## src/rtl/sha_adder_pkg.sv

```systemverilog
// Shared constants and state type for the SHA-256 multi-operand accumulator.
package sha_adder_pkg;

  localparam int WIDTH   = 32;
  localparam int MAX_OPS = 8;
  localparam int CW      = $clog2(MAX_OPS + 1);
  localparam int KW      = $clog2(MAX_OPS);

  // Scheduler states. IDLE waits for a command, ACCUM folds operands into
  // the accumulator, DONE presents the result until it is consumed.
  typedef enum logic [1:0] {
    ST_IDLE  = 2'd0,
    ST_ACCUM = 2'd1,
    ST_DONE  = 2'd2
  } state_e;

  // Clamp a requested operand count to the largest run the block supports.
  function automatic logic [CW-1:0] clamp_count(input logic [CW-1:0] cnt);
    logic [CW-1:0] max_c;
    max_c = CW'(MAX_OPS);
    clamp_count = (cnt > max_c) ? max_c : cnt;
  endfunction

endpackage

```

## src/rtl/adder_csla_cla.sv

```systemverilog
// Shared 32-bit adder: 8-bit generate/propagate blocks combined as a
// carry-select chain. Upper blocks precompute both carry-in cases and the
// real block carry picks one, so the long carry path is just the mux chain.
module adder_csla_cla
  import sha_adder_pkg::*;
(
  input  logic [WIDTH-1:0] i_a,
  input  logic [WIDTH-1:0] i_b,
  input  logic             i_carry,
  output logic [WIDTH-1:0] o_sum,
  output logic             o_carry
);

  localparam int NG = WIDTH / 8;

  // One 8-bit block: generate/propagate terms resolved into per-bit carries.
  // Returns {carry_out, sum[7:0]}.
  function automatic logic [8:0] cla8(input logic [7:0] a, input logic [7:0] b,
                                      input logic cin);
    logic [7:0] p;
    logic [7:0] g;
    logic [8:0] c;
    p    = a ^ b;
    g    = a & b;
    c    = '0;
    c[0] = cin;
    for (int i = 0; i < 8; i++) begin
      c[i+1] = g[i] | (p[i] & c[i]);
    end
    cla8 = {c[8], p ^ c[7:0]};
  endfunction

  logic [WIDTH-1:0] sum_d;
  logic             carry_d;

  // Carry-select chain across the 8-bit blocks.
  always_comb begin
    logic       cin;
    logic [8:0] r0;
    logic [8:0] r1;
    sum_d = '0;
    cin   = i_carry;
    r0    = '0;
    r1    = '0;
    for (int g = 0; g < NG; g++) begin
      r0 = cla8(i_a[g*8 +: 8], i_b[g*8 +: 8], 1'b0);
      r1 = cla8(i_a[g*8 +: 8], i_b[g*8 +: 8], 1'b1);
      sum_d[g*8 +: 8] = cin ? r1[7:0] : r0[7:0];
      cin             = cin ? r1[8]   : r0[8];
    end
    carry_d = cin;
  end

  assign o_sum   = sum_d;
  assign o_carry = carry_d;

endmodule

```

## src/rtl/adder_accum_sched.sv

```systemverilog
// Multi-operand modular accumulator for the SHA-256 round datapath.
// One shared adder is time-multiplexed over a run of up to MAX_OPS operands.
//
// Handshakes: every interface (start, op, res) transfers on a cycle where
// its valid and ready are both high at the rising clock edge; valid must not
// depend on ready. start is ready only in IDLE, op only in ACCUM and res is
// valid only in DONE, so the three transfers never overlap.
module adder_accum_sched
  import sha_adder_pkg::*;
(
  input  logic             i_clk,
  input  logic             i_rst_n,
  input  logic             i_start_valid,
  output logic             o_start_ready,
  input  logic [CW-1:0]    i_count,
  input  logic             i_op_valid,
  output logic             o_op_ready,
  input  logic [WIDTH-1:0] i_op,
  output logic             o_res_valid,
  input  logic             i_res_ready,
  output logic [WIDTH-1:0] o_sum,
  output logic [KW-1:0]    o_carry_cnt,
  output logic             o_busy
);

  localparam logic [KW-1:0] CARRY_MAX = '1;

  state_e           state_q;
  logic [WIDTH-1:0] acc_q;
  logic [CW-1:0]    rem_q;
  logic [KW-1:0]    carry_q;

  logic [WIDTH-1:0] add_sum;
  logic             add_co;
  logic             start_hs;
  logic             op_hs;
  logic             res_hs;
  logic [KW-1:0]    carry_d;

  // The only combinational arithmetic path: acc/i_op through the adder.
  adder_csla_cla u_adder (
    .i_a     (acc_q),
    .i_b     (i_op),
    .i_carry (1'b0),
    .o_sum   (add_sum),
    .o_carry (add_co)
  );

  assign start_hs = i_start_valid && (state_q == ST_IDLE);
  assign op_hs    = i_op_valid    && (state_q == ST_ACCUM);
  assign res_hs   = i_res_ready   && (state_q == ST_DONE);

  // Carry counter next value, saturating so a long run never wraps it.
  always_comb begin
    carry_d = carry_q;
    if (add_co && (carry_q != CARRY_MAX)) begin
      carry_d = carry_q + KW'(1);
    end
  end

  // Scheduler FSM with accumulator, remaining-operand and carry registers.
  always_ff @(posedge i_clk or negedge i_rst_n) begin
    if (!i_rst_n) begin
      state_q <= ST_IDLE;
      acc_q   <= '0;
      rem_q   <= '0;
      carry_q <= '0;
    end else begin
      case (state_q)
        ST_IDLE: begin
          if (start_hs) begin
            acc_q   <= '0;
            carry_q <= '0;
            rem_q   <= clamp_count(i_count);
            state_q <= (i_count == '0) ? ST_DONE : ST_ACCUM;
          end
        end
        ST_ACCUM: begin
          if (op_hs) begin
            acc_q   <= add_sum;
            carry_q <= carry_d;
            rem_q   <= rem_q - CW'(1);
            if (rem_q == CW'(1)) begin
              state_q <= ST_DONE;
            end
          end
        end
        ST_DONE: begin
          if (res_hs) begin
            state_q <= ST_IDLE;
          end
        end
        default: begin
          state_q <= ST_IDLE;
        end
      endcase
    end
  end

  // Interface controls decode straight from the state register.
  assign o_start_ready = (state_q == ST_IDLE);
  assign o_op_ready    = (state_q == ST_ACCUM);
  assign o_res_valid   = (state_q == ST_DONE);
  assign o_busy        = (state_q != ST_IDLE);
  assign o_sum         = acc_q;
  assign o_carry_cnt   = carry_q;

endmodule

```

## config.mk

```make
export PLATFORM = asap7
export DESIGN_NAME = adder_accum_sched
export DESIGN_NICKNAME = d
export VERILOG_FILES = /design/src/rtl/sha_adder_pkg.sv /design/src/rtl/adder_csla_cla.sv /design/src/rtl/adder_accum_sched.sv
export SDC_FILE = /design/constraint.sdc
export NUM_CORES = 1
export LEC_CHECK = 0
export ABC_AREA = 1
export BUFFER_PORTS_ARGS = -buffer_cell BUFx2_ASAP7_75t_R
export CAP_MARGIN = 20
export CORE_ASPECT_RATIO = 0.75
export CORE_MARGIN = 1
export CORE_UTILIZATION = 45
export CORNER = WC
export DETAILED_ROUTE_END_ITERATION = 7
export HOLD_SLACK_MARGIN = 12.0
export PLACE_DENSITY = 0.79
export SYNTH_ARGS = -nofsm -noshare
export SYNTH_HDL_FRONTEND = slang
export SYNTH_SLANG_ARGS = --single-unit
```

## constraint.sdc

```tcl
# times in ps, capacitances in fF
create_clock -name i_clk -period 2690 [get_ports i_clk]
set_clock_uncertainty 10 [all_clocks]
set_input_delay 403.5 -clock i_clk [delete_from_list [all_inputs] [get_ports i_clk]]
set_output_delay 403.5 -clock i_clk [all_outputs]
set_load 10 [all_outputs]
```

==> results.yml <==
worst_hold_path:
  holdCritPathClass: "register to register"
  hp-start: "o_sum[22]$_DFFE_PN0P_"
job:
  cap_violations: 0
logic_synthesis:
  synth_top_cell_by_area: "DFFASRHQNx1"
  synthTopCellsByArea: "DFFASRHQNx1, INVx1, AO22x1"
  yosysWarnings: 1
  syn_avg_cell_area_sq_um: 0.1313
  ys_ff_latch: 41
  synth.top_cell.area_share_pct: 35.03
  syn_inst: 338
  seq_area_frac_synth_pct: 35.03
  ys_types: 29
  synth_area_sq_um: 44.37
finish:
  layout_commonest_cell: "BUFx2"
  area_growth_pct: 21.06
  nFillCells: 488
  final_cell_count_no_fill: 518
  final_cell_mix: "BUFx2, INVx1, DFFASRHQNx1, TIEHIx1, NAND2x1"
  fin_nets: 505
  drive_gt1_share_pct: 36.84
  insertedDiodeCount: 0
worst_setup_path:
  startpoint_type: "input port"
  cp_top_family: "adder cells"
  cp-startpoint: "i_op[0]"
  rrSetupSlack_ps: 1139
  crit_top_cell: "MAJx2"
  cp_slowest_stage_delay_ps: 58
  worst_path_max_delay_cell: "MAJx2"
  crit_type: "input port to register"
  worstPathArrival_ps: 1835
  cp.buffers_inverters: 7
  r2r_start: "o_sum[0]$_DFFE_PN0P_"
  required_ps: 2734
  cp_max_fo: 3
  worst_setup_path_end_kind: "register"
cts:
  cts_tree: "done"
  clk_path_buf_depth: 2
  post_cts.repair.setup_buffers: 0
  cts_buffers: 5
  cts.clk_slew.worst_paths_ps: 37
  cts-root-buf: "BUFx4"
  cts_resized: 0
  clk_latency_ps: 82
  clock-sinks: 41
  postCtsHoldBufs: 0
  htree_levels: 2
global_routing:
  grt_max_degree: 32
  grt_usage_pct: 7.569
  gr-total-overflow: 0
  grt_pass1_vias: 3101
  grt_pass1_wl_mm: 1.389
sta:
  final-hold-violation-count: 0
  finalWorstPathRequiredPeriod_ps: 1791
  tightest_slew_ps: 208.0
  rsz0062_at_grt: "false"
  tns_ps: 0
  setup_viol: 0
  relSlewSlack_pct: 35.00
  max_freq_ghz: 0.5582
  fin_crit_sh_pct: 66.60
  slew_viol_final: 0
floorplan:
  die-area_sq_um: 142.7
  start_util_pct: 46.52
  fp.dieW_um: 13.47
  top_level_ports: 80
  fp.dieH_um: 10.60
  row_count: 31
  coreArea_sq_um: 95.37
route:
  drc: 0
  firstDrtPassIters: 3
  wl_per_cell_um: 1.645
  avgViaCountPerCell: 6.069
  drt_iter0_drc: 93
  drtAntennaViolNets: 0
  wirelength_um: 852
  vias: 3144
outcome:
  status: "finished, final reports clean"
placed_design:
  gp_congestion: 0.5259
  hpwl_um: 689.1
  portBuffers: 79
  placedCellCount: 510
power:
  leakage_nw: 495.2
  ir_drop_mv: 0.4567
  power_uw: 107.7
  power_density_mw_per_mm2: 2005
power by group:
part / internal (mW) / switching [mW]
Sequential: 0.0200 / 0.00524
Combinational: 0.0283 / 0.0456
Clock: 0.00322 / 0.00489
Total: 0.0514 / 0.0557
cell families (layout without fill, tap and decap cells):
kind of cell / Yosys count / after routing / share of synthesized area (%)
other: 1 / 41 / 0.09859
and+or+nand+nor: 72 / 72 / 15.18
AOI/OAI and AO/OA: 77 / 77 / 20.77
buffers and inverters: 99 / 177 / 11.34
xor gates and xnor gates: 29 / 29 / 10.48
adders and majority gates: 19 / 19 / 7.098
DFF: 41 / 41 / 35.03
state kept, by name, summed over array words and instances, names as in the netlist:
signal,flops
o_carry_cnt,3
o_sum,32
rem_q,4
state_q,2
metrics by stage:
| stage | utilization (%) | worst slack, ps | hold slack, ps | instance area [sq um] |
|---|---|---|---|---|
| 2_1_floorplan | - | 885.1 | 69.46 | 46.12 |
| 3_3_place_gp | 55.53 | 821.9 | 72.26 | 52.95 |
| 3_5_place_dp | 55.53 | 802.1 | 73.65 | 52.95 |
| 4_1_cts | 56.32 | 889.1 | 73.14 | 53.71 |
| 5_1_grt | 56.32 | 831.9 | 76.78 | 53.71 |
| 6_report | 56.32 | 898.6 | 72.61 | 53.71 |
cell usage after synthesis, drive strengths merged:
master and n:
AOI21 10, XNOR2 12, AO21 10, AND2 14, AOI221 1, OAI21 16, INV 88, NOR2 21
NAND2 28, OA21 6, XOR2 17, AND3 7, AO22 25, AO32 4, TIEHI 1, DFFASRHQN 41
OAI22 5, BUF 11, OR4 2, FA 9, MAJ 10
per-layer routing:
layer / vias up / wire [um] / track usage, % / share of wire [%]
M1: 1227 / - / - / -
M6: 0 / 0 / 0 / 0
M7: - / 0 / 0 / 0
M5: 0 / 40 / 2.148 / 4.7
M4: 49 / 90 / 3.452 / 11
M2: 1691 / 320 / 16.78 / 38
M3: 177 / 401 / 14.74 / 47
worst register-to-register path, delay by kind of cell (launching register included):
family / cells / stage delay, ps
compound gates: 13 / 386
fa+ha+maj: 19 / 774
buf+inv: 7 / 187
flops: 1 / 87
simple gates: 3 / 84
worst paths after layout:
path                       depth (start not counted)                          to
min in group asynchronous                          1      state_q[1]$_DFFE_PN0P_
hold reg to reg                                    1       o_sum[22]$_DFFE_PN0P_
setup / recovery                                  42  o_carry_cnt[1]$_DFFE_PN0P_
setup reg to reg                                  42  o_carry_cnt[1]$_DFFE_PN0P_
hold / removal                                     1       o_sum[22]$_DFFE_PN0P_
max in group asynchronous                          2        o_sum[5]$_DFFE_PN0P_
final cells by class:
| cell class | instances | area [sq um] | area share [%] |
|---|---|---|---|
| multi-input combinational | 197 | 23.75 | 44.22 |
| clock buffer | 6 | 0.5832 | 1.086 |
| sequential | 41 | 15.54 | 28.94 |
| tap | 62 | 1.808 | 3.366 |
| timing repair buffer | 81 | 5.905 | 10.99 |
| clock inverter | 2 | 0.1750 | 0.3257 |
| inverter | 88 | 4.155 | 7.736 |
| tie | 41 | 1.793 | 3.339 |
Note: power is estimated with default switching activity, not from simulation.
